===== src/rtl/sec_countdown_pkg.sv =====
// ============================================================================
// Module  : sec_countdown_pkg
// Brief   : Shared constants and state encoding for the seconds countdown.
// Revision: 1.0 - initial release
// ============================================================================
`default_nettype none

package sec_countdown_pkg;

    localparam int SYS_HZ       = 240;
    localparam int DEFAULT_SECS = 4;

    typedef enum logic [1:0] {
        ST_IDLE    = 2'd0,
        ST_RUN     = 2'd1,
        ST_PAUSED  = 2'd2,
        ST_EXPIRED = 2'd3
    } state_t;

endpackage

`default_nettype wire


===== src/rtl/sec_countdown_rise_detect.sv =====
// ============================================================================
// Module  : rise_detect
// Brief   : Single-cycle pulse on each rising edge of a slow input level.
// Revision: 1.0 - initial release
// ============================================================================
`default_nettype none

module rise_detect (
    input  logic clk,
    input  logic reset,
    input  logic in,
    output logic pulse
);

    logic r_in_q;

    always_ff @(posedge clk) begin
        if (reset) begin
            r_in_q <= 1'b0;
        end else begin
            r_in_q <= in;
        end
    end

    // Combinational so the pulse lands on the cycle the new level is sampled.
    assign pulse = in & ~r_in_q;

endmodule

`default_nettype wire


===== src/rtl/sec_countdown.sv =====
// ============================================================================
// Module  : sec_countdown
// Brief   : Loadable seconds countdown driven by the 1 Hz square wave.
// Revision: 1.0 - initial release
// ============================================================================
`default_nettype none

module sec_countdown
    import sec_countdown_pkg::*;
#(
    parameter int WIDTH        = 8,
    parameter int DEFAULT_SECS = sec_countdown_pkg::DEFAULT_SECS
) (
    input  logic             clk,
    input  logic             reset,
    input  logic             sec_in,
    input  logic             load,
    input  logic [WIDTH-1:0] load_value,
    input  logic             start,
    input  logic             pause,
    output logic [WIDTH-1:0] remaining,
    output logic             running,
    output logic             done,
    output logic             expired
);

    localparam logic [WIDTH-1:0] C_RESET_SECS = WIDTH'(DEFAULT_SECS);
    localparam logic [WIDTH-1:0] C_ONE        = WIDTH'(1);

    logic             w_sec_tick;
    state_t           r_state;
    logic [WIDTH-1:0] r_remaining;
    logic             r_running;
    logic             r_done;
    logic             r_expired;

    rise_detect u_rise_detect (
        .clk   (clk),
        .reset (reset),
        .in    (sec_in),
        .pulse (w_sec_tick)
    );

    // Strobe priority is load > pause > start > tick; each branch is exclusive.
    always_ff @(posedge clk) begin
        if (reset) begin
            r_state     <= ST_IDLE;
            r_remaining <= C_RESET_SECS;
            r_running   <= 1'b0;
            r_done      <= 1'b0;
            r_expired   <= 1'b0;
        end else begin
            r_done <= 1'b0;
            case (r_state)
                ST_IDLE: begin
                    if (load) begin
                        r_remaining <= load_value;
                    end else if (start && !pause) begin
                        if (r_remaining != '0) begin
                            r_state   <= ST_RUN;
                            r_running <= 1'b1;
                        end else begin
                            r_state   <= ST_EXPIRED;
                            r_expired <= 1'b1;
                            r_done    <= 1'b1;
                        end
                    end
                end
                ST_RUN: begin
                    if (load) begin
                        r_remaining <= load_value;
                    end else if (pause) begin
                        r_state   <= ST_PAUSED;
                        r_running <= 1'b0;
                    end else if ((r_remaining == '0) ||
                                 (w_sec_tick && r_remaining == C_ONE)) begin
                        // A zero count left by a mid-run load expires here too.
                        r_remaining <= '0;
                        r_state     <= ST_EXPIRED;
                        r_running   <= 1'b0;
                        r_expired   <= 1'b1;
                        r_done      <= 1'b1;
                    end else if (w_sec_tick) begin
                        r_remaining <= r_remaining - C_ONE;
                    end
                end
                ST_PAUSED: begin
                    if (load) begin
                        r_remaining <= load_value;
                    end else if (start && !pause) begin
                        r_state   <= ST_RUN;
                        r_running <= 1'b1;
                    end
                end
                ST_EXPIRED: begin
                    if (load) begin
                        r_remaining <= load_value;
                        r_state     <= ST_IDLE;
                        r_expired   <= 1'b0;
                    end
                end
                default: begin
                    r_state   <= ST_IDLE;
                    r_running <= 1'b0;
                    r_expired <= 1'b0;
                end
            endcase
        end
    end

    assign remaining = r_remaining;
    assign running   = r_running;
    assign done      = r_done;
    assign expired   = r_expired;

endmodule

`default_nettype wire

===== config.mk =====
export PLATFORM = asap7
export DESIGN_NAME = sec_countdown
export DESIGN_NICKNAME = d
export VERILOG_FILES = /design/src/rtl/sec_countdown_pkg.sv /design/src/rtl/sec_countdown_rise_detect.sv /design/src/rtl/sec_countdown.sv
export SDC_FILE = /design/constraint.sdc
export NUM_CORES = 1
export LEC_CHECK = 0
export CAP_MARGIN = 20
export CORE_MARGIN = 1
export CORE_UTILIZATION = 40
export CORNER = TC
export DETAILED_ROUTE_END_ITERATION = 8
export DONT_BUFFER_PORTS = 1
export PLACE_DENSITY = 0.56
export SLEW_MARGIN = 10
export SYNTH_ARGS = -nofsm -noshare
export SYNTH_HDL_FRONTEND = slang
export SYNTH_SLANG_ARGS = --single-unit
export TNS_END_PERCENT = 100

===== constraint.sdc =====
# times in ps, capacitances in fF
create_clock -name clk -period 240 [get_ports clk]
set_input_delay 12 -clock clk [delete_from_list [all_inputs] [get_ports clk]]
set_output_delay 12 -clock clk [all_outputs]
set_load 5 [all_outputs]

==> impl_metrics.csv, run 1 <==
group,metric,value,unit
outcome,outcome,"completed",
critical_path,cp.required,279,ps
logic_synthesis,ys_seq_area_share,29.20,%
logic_synthesis,synthFlopType,"DFFHQNx1",
route,drt_wl_total,325,µm
logic_synthesis,synth_fa_ha_area_share,0,%
floorplan,dieArea,62.60,µm²
clocking,clk_transition_reported_paths,25,ps
finish,final_nets,172,
logic_synthesis,avgSynthCellArea,0.1175,µm²
sta,setup_viol,0,
flow_run,maxCapViolations,0,
sta,finalHoldViolCount,0,
floorplan,initial_core_util,41.89,%
placed_design,port_buffers,0,
placed_design,hpwl,237.3,µm
sta,period_minus_slack,239.1,ps
logic_synthesis,synthTopCellsByArea,"DFFHQNx1 (29%), AO21x1 (6.9%), INVx1 (6.9%)",
clocking,cts_buffers,3,
route,m3WireLength,150,µm
logic_synthesis,yosysMostFrequentCell,"INVx1",
critical_path,endpoint_kind,"register",
min_path,hp-class,"in2reg",
route,drtAntennaViolNets,0,
floorplan,die_h,7.912,µm
logic_synthesis,synth_comb_area_leader,"compound AO/OA/AOI/OAI gates",
critical_path,criticalPathCategory,"reg2reg",
pwr,p_leak,15.77,nW
floorplan,core.rowCount,21,
logic_synthesis,yosysWarnings,1,
min_path,hold_path_depth,3,
sta,slew_headroom,81.64,%
critical_path,worst-path-max-fanout,8,
grt,grt_pass1_vias,1188,
logic_synthesis,synth_top_area_cell,"DFFHQNx1",
grt,grt_use_total,6.775,%
logic_synthesis,synthSimpleGateAreaFrac,25.03,%
route,dr_total_vias,1240,
route,avgRoutedWirePerCell,1.641,µm
logic_synthesis,synth_nets,133,
sta,grt_setup_unrepaired,"true",
finish,syn_to_final_growth,31.08,%
sta,final.setup.tns,0,ps
sta,setup_ws,0.9235,ps
grt,grt_pass1_wl,526,µm
critical_path,regToRegSetupSlack,0.9,ps
pwr,vdd_drop_max,4787,µV
critical_path,crit_path_start_kind,"register",
route,wl_m4,30,µm
grt,grt_max_degree,12,
logic_synthesis,synthArstFlopShare,0,%
logic_synthesis,synth-compound-area-share,35.04,%
logic_synthesis,synth_common_cells,"INVx1 (22), DFFHQNx1 (14), AO21x1 (11), AND2x2 (7), AND3x1 (7)",
sta,period_share,99.62,%
clocking,clock_latency,42,ps
route,vias_per_cell,6.263,
sta,worst_slew_pin_slew,58.76,ps
logic_synthesis,synth_xor_area_share,1.147,%
logic_synthesis,synth.top_cell.area_share,29.20,%
route,dr.pass1.iters,3,
clocking,htreeDepth,1,
critical_path,cp.arrival,278,ps
min_path,min_to,"u_rise_detect.r_in_q$_SDFF_PP0_",
pwr,power.density,9599,nW/µm²
floorplan,fp.dieW,7.912,µm
clocking,clock-sinks,14,
logic_synthesis,netlist_instances,119,
grt,grt_overflow,0,
min_path,min-delay-start,"sec_in",
route,post-route-drc-count,0,
floorplan,io_pins,25,
logic_synthesis,synth_seq_cells,14,
placed_design,gp_congestion,0.4884,
placed_design,dpl_worst_slack,-3.207,ps
route,wl_m2,130,µm
finish,antennaDiodeCount,0,
clocking,cts_tree,"built",
finish,drive_above_1_share,42.31,%
floorplan,core_area,33.37,µm²
clocking,cts.path.max_buffers,2,
sta,drv_slew,0,
logic_synthesis,synth_area,13.98,µm²
route,drt_iter0_markers,35,
critical_path,crit_start,"remaining[7]$_SDFFE_PP0P_",
critical_path,regToRegStartpoint,"remaining[7]$_SDFFE_PP0P_",
logic_synthesis,ys_types,30,
critical_path,reg2reg_depth,5,
clocking,root_buffer,"BUFx2",
sta,timing.fmax,4183,MHz
critical_path,r2r_end,"remaining[0]$_SDFFE_PP0P_",
sta,fin_skew,2.601,ps
## metrics by stage
stage	hold WS, ps	std cells	utilization (%)	area [µm²]	power [mW]
2_1_floorplan	19.06	119	-	14.00	0.1257
3_3_place_gp	8.189	169	48.06	16.04	0.1339
3_5_place_dp	8.602	169	48.06	16.04	0.1341
4_1_cts	2.967	195	53.78	17.95	0.1744
5_1_grt	0.8953	198	54.91	18.33	0.1822
6_report	3.588	198	54.91	18.33	0.1759
## sequential cells by signal, indices dropped and copies added (netlist names)
register              flops
remaining                 8
r_state                   2
done                      1
expired                   1
running                   1
u_rise_detect.r_in_q      1
## power breakdown
group	internal (mW)	switching, mW	total [mW]
registers	0.0743	0.00301	0.0774
clock network	0.0130	0.0218	0.0348
logic	0.0306	0.0331	0.0638
total	0.118	0.0579	0.176
## routing by layer
metal	vias to the layer above	share of wire, %	global-route usage [%]
M7	-	0	0
M3	69	46	13.11
M1	506	-	-
M4	18	9.2	2.342
M6	0	0	0
M2	647	40	15.53
M5	0	4.0	2.143
## worst max-delay path, stage by stage, from the launching register on
cell and delay [ps]:
DFFHQNx1 57, AND4x2 44, OA31x2 37, AOI21x1 25, AO221x1 37, OA211x2 35
## worst max path at each step
stage                                endpoint  slack, ps  cells past startpoint
floorplan                     done$_SDFF_PP0_         -2                      5
global placement              done$_SDFF_PP0_          2                      5
detailed placement            done$_SDFF_PP0_         -3                      5
CTS                           done$_SDFF_PP0_       0.06                      5
global route        remaining[0]$_SDFFE_PP0P_         -6                      5
finish              remaining[0]$_SDFFE_PP0P_        0.9                      5
## placed cells by master (no fill, tap or decap), types with 3 or more instances in the layout
cell      synthesis  routed
BUFx3             1      16
INVx1            22      21
OA211x2           3       3
AO221x1           4       4
AO22x1            4       4
AND3x1            7       6
AND4x2            3       3
DFFHQNx1         14      14
AO32x1            6       6
NAND2x1           6       6
AND2x2            7       7
NOR2x1            6       6
AOI21x1           3       3
AO21x1           11      11
BUFx2             4      25
## cell type report
| cell class | instances | area, µm² |
|---|---|---|
| Fill cell | 220 | 15.05 |
| Sequential cell | 14 | 4.082 |
| Inverter | 22 | 0.9769 |
| Clock buffer | 3 | 0.2187 |
| Tap cell | 42 | 1.225 |
| Timing Repair Buffer | 39 | 3.149 |
| Multi-Input combinational cell | 78 | 8.675 |
## logic make-up (layout without fill, tap and decap cells)
kind of cell,after synthesis,after routing
and+or+nand+nor,37,37
DFF,14,14
xor gates and xnor gates,1,1
buffers and inverters,27,64
AOI/OAI and AO/OA,40,40
## what timing repair did
action                                  in CTS  in global routing
hold endpoints to repair                    12                  0
gates resized for setup                      0                  2
endpoints found under the setup margin       3                  6
hold buffers                                22                  0
setup buffers                                1                  3
pin swaps                                    0                  5
Power figures use the tool's default switching activity.
==> run 2: changes to the inputs <==
Settings changed: ABC_AREA set to 1, CELL_PAD_IN_SITES_DETAIL_PLACEMENT set to 1, CELL_PAD_IN_SITES_GLOBAL_PLACEMENT set to 1, PLACE_DENSITY 0.56 to 0.69.
==> run 2 against run 1 <==
- critical path depth rose by 2
- via count rose by 1.6%
- cell area is 15% higher
- non-clock buffer count increased by 8
- wire length increased by 9.8%
- critical endpoint is now remaining[6]$_SDFFE_PP0P_
==> impl_metrics.csv, run 2 <==
group,metric,value,unit
pwr,power.total,0.2367,mW
outcome,outcome,"completed",
route,wl_m2,134,µm
finish,antennaDiodeCount,0,
route,drt_iter0_markers,19,
sta,period_minus_slack,232.4,ps
logic_synthesis,netlist_instances,133,
critical_path,criticalPathCategory,"reg2reg",
clocking,cts_buffers,3,
min_path,hp-class,"in2reg",
finish,drive_above_1_share,40.56,%
route,vias_per_cell,5.575,
placed_design,hpwl,281.2,µm
sta,setup_viol,0,
critical_path,crit_path_start_kind,"register",
sta,worst_slew_pin_slew,62.91,ps
finish,multi_input_area,10.35,µm²
logic_synthesis,synth.top_cell.area_share,25.45,%
pwr,p_leak,17.27,nW
sta,drv_slew,0,
logic_synthesis,synthArstFlopShare,0,%
logic_synthesis,synth_area,16.04,µm²
logic_synthesis,synth_top_area_cell,"DFFHQNx1",
floorplan,core.rowCount,23,
grt,grt_use_total,6.829,%
finish,largest_register_ffs,8,
logic_synthesis,yosysWarnings,1,
route,m3WireLength,187,µm
floorplan,core_area,38.90,µm²
clocking,cts_tree,"built",
route,post-route-drc-count,0,
route,avgRoutedWirePerCell,1.580,µm
pwr,power.density,11220,nW/µm²
logic_synthesis,ys_types,25,
grt,grt_pass1_wl,584,µm
clocking,clk_transition_reported_paths,27,ps
sta,final.setup.tns,0,ps
route,wl_m4,18,µm
floorplan,dieArea,69.42,µm²
placed_design,port_buffers,0,
logic_synthesis,avgSynthCellArea,0.1206,µm²
critical_path,cp.required,271,ps
logic_synthesis,ys_seq_area_share,25.45,%
route,dr.pass1.iters,2,
finish,syn_to_final_growth,31.55,%
logic_synthesis,synthSimpleGateAreaFrac,22.73,%
sta,fin_skew,2.902,ps
logic_synthesis,synth_common_cells,"INVx1 (19), AOI21x1 (18), OAI21x1 (17), DFFHQNx1 (14), NAND2x1 (12)",
floorplan,fp.dieW,8.332,µm
pwr,vdd_drop_max,2506,µV
logic_synthesis,synth_nets,147,
finish,fillerInstances,311,
clocking,clock-sinks,14,
logic_synthesis,synth-compound-area-share,36.82,%
logic_synthesis,synthFlopType,"DFFHQNx1",
floorplan,initial_core_util,41.23,%
logic_synthesis,synth_comb_area_leader,"compound AO/OA/AOI/OAI gates",
route,dr_total_vias,1260,
finish,final_common_cell,"BUFx2",
finish,final_nets,195,
sta,slew_headroom,80.34,%
grt,grt_max_degree,14,
finish,final_cell_mix,"BUFx2 (27), BUFx3 (22), INVx1 (19)",
finish,layout.area.seq,4.097,µm²
placed_design,gp_congestion,0.4848,
sta,timing.fmax,4302,MHz
logic_synthesis,yosysMostFrequentCell,"INVx1",
critical_path,endpoint_kind,"register",
clocking,cts.path.max_buffers,2,
clocking,htreeDepth,1,
logic_synthesis,synth_fa_ha_area_share,0,%
clocking,root_buffer,"BUFx2",
clocking,clock_latency,43,ps
sta,period_share,96.84,%
logic_synthesis,synth_xor_area_share,5.000,%
logic_synthesis,synth_seq_cells,14,
critical_path,cp.arrival,263,ps
floorplan,io_pins,25,
grt,grt_pass1_vias,1325,
flow_run,maxCapViolations,0,
route,drtAntennaViolNets,0,
critical_path,worst-path-max-fanout,6,
route,drt_wl_total,357,µm
floorplan,die_h,8.332,µm
grt,grt_overflow,0,
logic_synthesis,synthTopCellsByArea,"DFFHQNx1 (25%), AOI21x1 (13%), OAI21x1 (12%)",
sta,finalHoldViolCount,0,
[run 2: worst max-delay path, stage by stage, from the launching register on]
cell      delay (ps)
DFFHQNx1          65
NAND2x2           28
NOR3x1            27
AOI21x1           21
BUFx3             32
OAI21x1           14
AND2x2            22
AOI21x1           11
[run 2: area by class of cell]
type / count / share of cell area [%]
Multi-Input combinational cell: 91 / 49.07
Sequential cell: 14 / 19.42
Timing Repair Buffer: 47 / 18.11
Tap cell: 46 / 6.358
Inverter: 24 / 5.460
Clock buffer: 4 / 1.589
[run 2: cell families (layout without fill, tap and decap cells)]
kind of cell | after synthesis | in the layout
DFF | 14 | 14
and+or+nand+nor | 36 | 36
buffers and inverters | 28 | 75
xor gates and xnor gates | 5 | 5
AOI/OAI and AO/OA | 50 | 50
[run 2: worst paths after layout]
path	start	to	slack (ps)	depth (start not counted)
setup / recovery	remaining[2]$_SDFFE_PP1P_	remaining[6]$_SDFFE_PP0P_	8	7
hold / removal	reset	remaining[7]$_SDFFE_PP0P_	1	3
setup reg to reg	remaining[2]$_SDFFE_PP1P_	remaining[6]$_SDFFE_PP0P_	8	7
hold reg to reg	expired$_SDFFE_PP0P_	expired$_SDFFE_PP0P_	52	1
[run 2: through the flow]
stage	worst slack, ps	util [%]	instances	hold slack (ps)	instance area [µm²]
after floorplan	-31.69	-	133	19.05	16.05
after global placement	6.187	47.98	194	7.319	18.66
after detailed placement	-1.391	47.98	194	7.502	18.66
after CTS	0.09601	53.15	221	0.1577	20.67
after global routing	-0.2794	54.24	226	1.017	21.10
final	7.576	54.24	226	1.193	21.10
[run 2: layer usage]
layer	share of wire, %	vias to the layer above	global-route usage (%)
M1	-	530	-
M2	38	671	13.43
M3	52	41	15.28
M4	5.0	18	1.754
M5	4.8	0	2.541
M6	0	0	0
M7	0	-	0
[run 2: repair_timing]
item | 4_1_cts | 5_1_grt
hold buffers | 23 | 0
setup endpoints to repair | 0 | 8
setup buffers | 0 | 4
gates resized for setup | 0 | 0
hold endpoints to repair | 14 | 0
[run 2: report_power, final]
part	internal (mW)	switching [mW]	total (mW)
clock network	0.0205	0.0237	0.0442
logic	0.0463	0.0635	0.110
registers	0.0772	0.00553	0.0828
total	0.144	0.0927	0.237
==> run 3: changes to the inputs <==
Settings changed: CTS_CLUSTER_SIZE set to 14, REMOVE_ABC_BUFFERS set to 1.
==> run 3 against run 2 <==
- sequential cell count is the same
- critical path depth did not move
- fmax increased by 0.24%
- sequential power rose by 0.6%
- cell count rose by 2.2%
- largest power group unchanged
- via count is 5.2% higher
- die area unchanged
- sequential share of layout area shrank 0.50 points
- clock power increased by 4%
- register-to-register slack about the same
==> impl_metrics.csv, run 3 (same netlist as run 2, synthesis figures left out) <==
group,metric,value,unit
sta,setup_viol,0,
finish,syn_to_final_growth,34.55,%
clocking,cts.path.max_buffers,2,
critical_path,crit_path_start_kind,"register",
critical_path,criticalPathCategory,"reg2reg",
finish,layout.cells.non_filler,231,
sta,timing.fmax,4313,MHz
min_path,hold_path_depth,4,
critical_path,cp.arrival,267,ps
critical_path,regToRegStartpoint,"remaining[3]$_SDFFE_PP0P_",
min_path,min-delay-start,"load_value[0]",
critical_path,endpoint_kind,"register",
route,vias_per_cell,5.740,
clocking,cts_buffers,3,
pwr,power.density,11150,nW/µm²
floorplan,fp.dieW,8.332,µm
sta,worst_slew_pin_slew,63.00,ps
floorplan,core_area,38.90,µm²
grt,grt_max_degree,14,
finish,drive_above_1_share,42.16,%
route,avgRoutedWirePerCell,1.658,µm
sta,setup_ws,8.143,ps
grt,grt_pass1_vias,1383,
grt,grt_use_total,7.345,%
outcome,outcome,"completed",
clocking,cts_tree,"built",
floorplan,die_h,8.332,µm
clocking,clock-sinks,14,
pwr,p_leak,17.91,nW
route,drtAntennaViolNets,0,
placed_design,place_inst,192,
floorplan,io_pins,25,
floorplan,core.rowCount,23,
floorplan,initial_core_util,41.23,%
route,drt_wl_total,383,µm
sta,period_share,96.61,%
clocking,htreeDepth,1,
min_path,hp-class,"in2reg",
route,dr_total_vias,1326,
finish,final_common_cell,"BUFx2",
critical_path,r2r_end,"remaining[5]$_SDFFE_PP0P_",
sta,finalHoldViolCount,0,
placed_design,gp_congestion,0.4986,
pwr,vdd_drop_max,3360,µV
critical_path,worst-path-max-fanout,6,
sta,period_minus_slack,231.9,ps
sta,holdWs,1.024,ps
finish,largest_register_ffs,8,
flow_run,maxCapViolations,0,
grt,grt_pass1_wl,626,µm
grt,grt_overflow,0,
critical_path,crit_start,"remaining[3]$_SDFFE_PP0P_",
sta,fin_skew,3.213,ps
route,dr.pass1.iters,2,
route,post-route-drc-count,0,
sta,grt_setup_unrepaired,"false",
placed_design,dpl_worst_slack,-0.4059,ps
route,drt_iter0_markers,6,
floorplan,dieArea,69.42,µm²
placed_design,port_buffers,0,
clocking,clk_transition_reported_paths,29,ps
sta,drv_slew,0,
finish,final_cell_mix,"BUFx2 (31), BUFx3 (22), INVx1 (19)",
placed_design,hpwl,284.1,µm
critical_path,cp.required,275,ps
min_path,min_to,"remaining[0]$_SDFFE_PP0P_",
finish,antennaDiodeCount,0,
sta,slew_headroom,80.31,%
critical_path,reg2reg_depth,7,
clocking,root_buffer,"BUFx2",
clocking,clock_latency,45,ps
critical_path,regToRegSetupSlack,8,ps
finish,final_nets,200,
-- run 3: changes by cell type in the layout (fill, tap and decap cells not counted) --
cell | before | now
BUFx2 | 27 | 31
BUFx6f | 1 | 2
DFFHQNx1 | 13 | 14
DFFHQNx2 | 1 | 0
NAND2x1 | 12 | 11
NAND2x2 | 2 | 3
-- run 3: metal layers --
layer | up-vias | part of all wire [%] | wire (µm) | GRT usage (%)
M1 | 540 | - | - | -
M2 | 713 | 37 | 140 | 14.19
M3 | 51 | 50 | 193 | 15.52
M4 | 22 | 6.3 | 24 | 2.299
M5 | 0 | 6.8 | 26 | 3.812
M6 | 0 | 0 | 0 | 0
M7 | - | 0 | 0 | 0
-- run 3: critical path, stage by stage (launching register included) --
cell and delay (ps):
DFFHQNx1 69, NAND2x2 28, NOR3x1 28, AOI21x1 23, BUFx6f 26, AOI22x1 12
BUFx2 23, AOI21x1 11
-- run 3: repair_timing --
item / CTS / global route
hold buffers: 28 / 0
endpoints found under the hold margin: 14 / 0
pin swaps: 1 / 3
gates resized for setup: 0 / 1
setup buffers: 2 / 5
endpoints found under the setup margin: 3 / 10
-- run 3: how the worst max path moves through the flow --
stage,depth (start not counted),slack [ps],endpoint
global placement,8,5,remaining[1]$_SDFFE_PP0P_
detailed placement,8,-0.4,remaining[0]$_SDFFE_PP0P_
CTS,8,0.7,remaining[2]$_SDFFE_PP1P_
finish,7,8,remaining[5]$_SDFFE_PP0P_
global route,8,0.6,r_state[0]$_SDFFE_PP0P_
floorplan,7,-85,remaining[2]$_SDFFE_PP1P_
-- run 3: area by class of cell --
type,instances,area [µm²]
inverter,24,1.152
clock buffer,4,0.3353
tap,46,1.341
timing repair buffer,52,4.257
fill,310,17.32
multi-input combinational,91,10.41
sequential,14,4.082
-- run 3: through the flow --
step	util [%]	setup TNS, ps	instance area [µm²]	power [mW]
floorplan	-	-591.7	15.59	0.1617
global placement	47.64	0	18.53	0.1811
detailed placement	47.64	-0.8013	18.53	0.1826
CTS	54.20	0	21.08	0.2373
global route	55.47	0	21.58	0.2494
finish	55.47	0	21.58	0.2406
-- run 3: where the power goes --
part           internal (mW)  switching [mW]  total [mW]
combinational         0.0476          0.0638       0.111
clock                 0.0205          0.0255      0.0459
sequential            0.0771         0.00621      0.0833
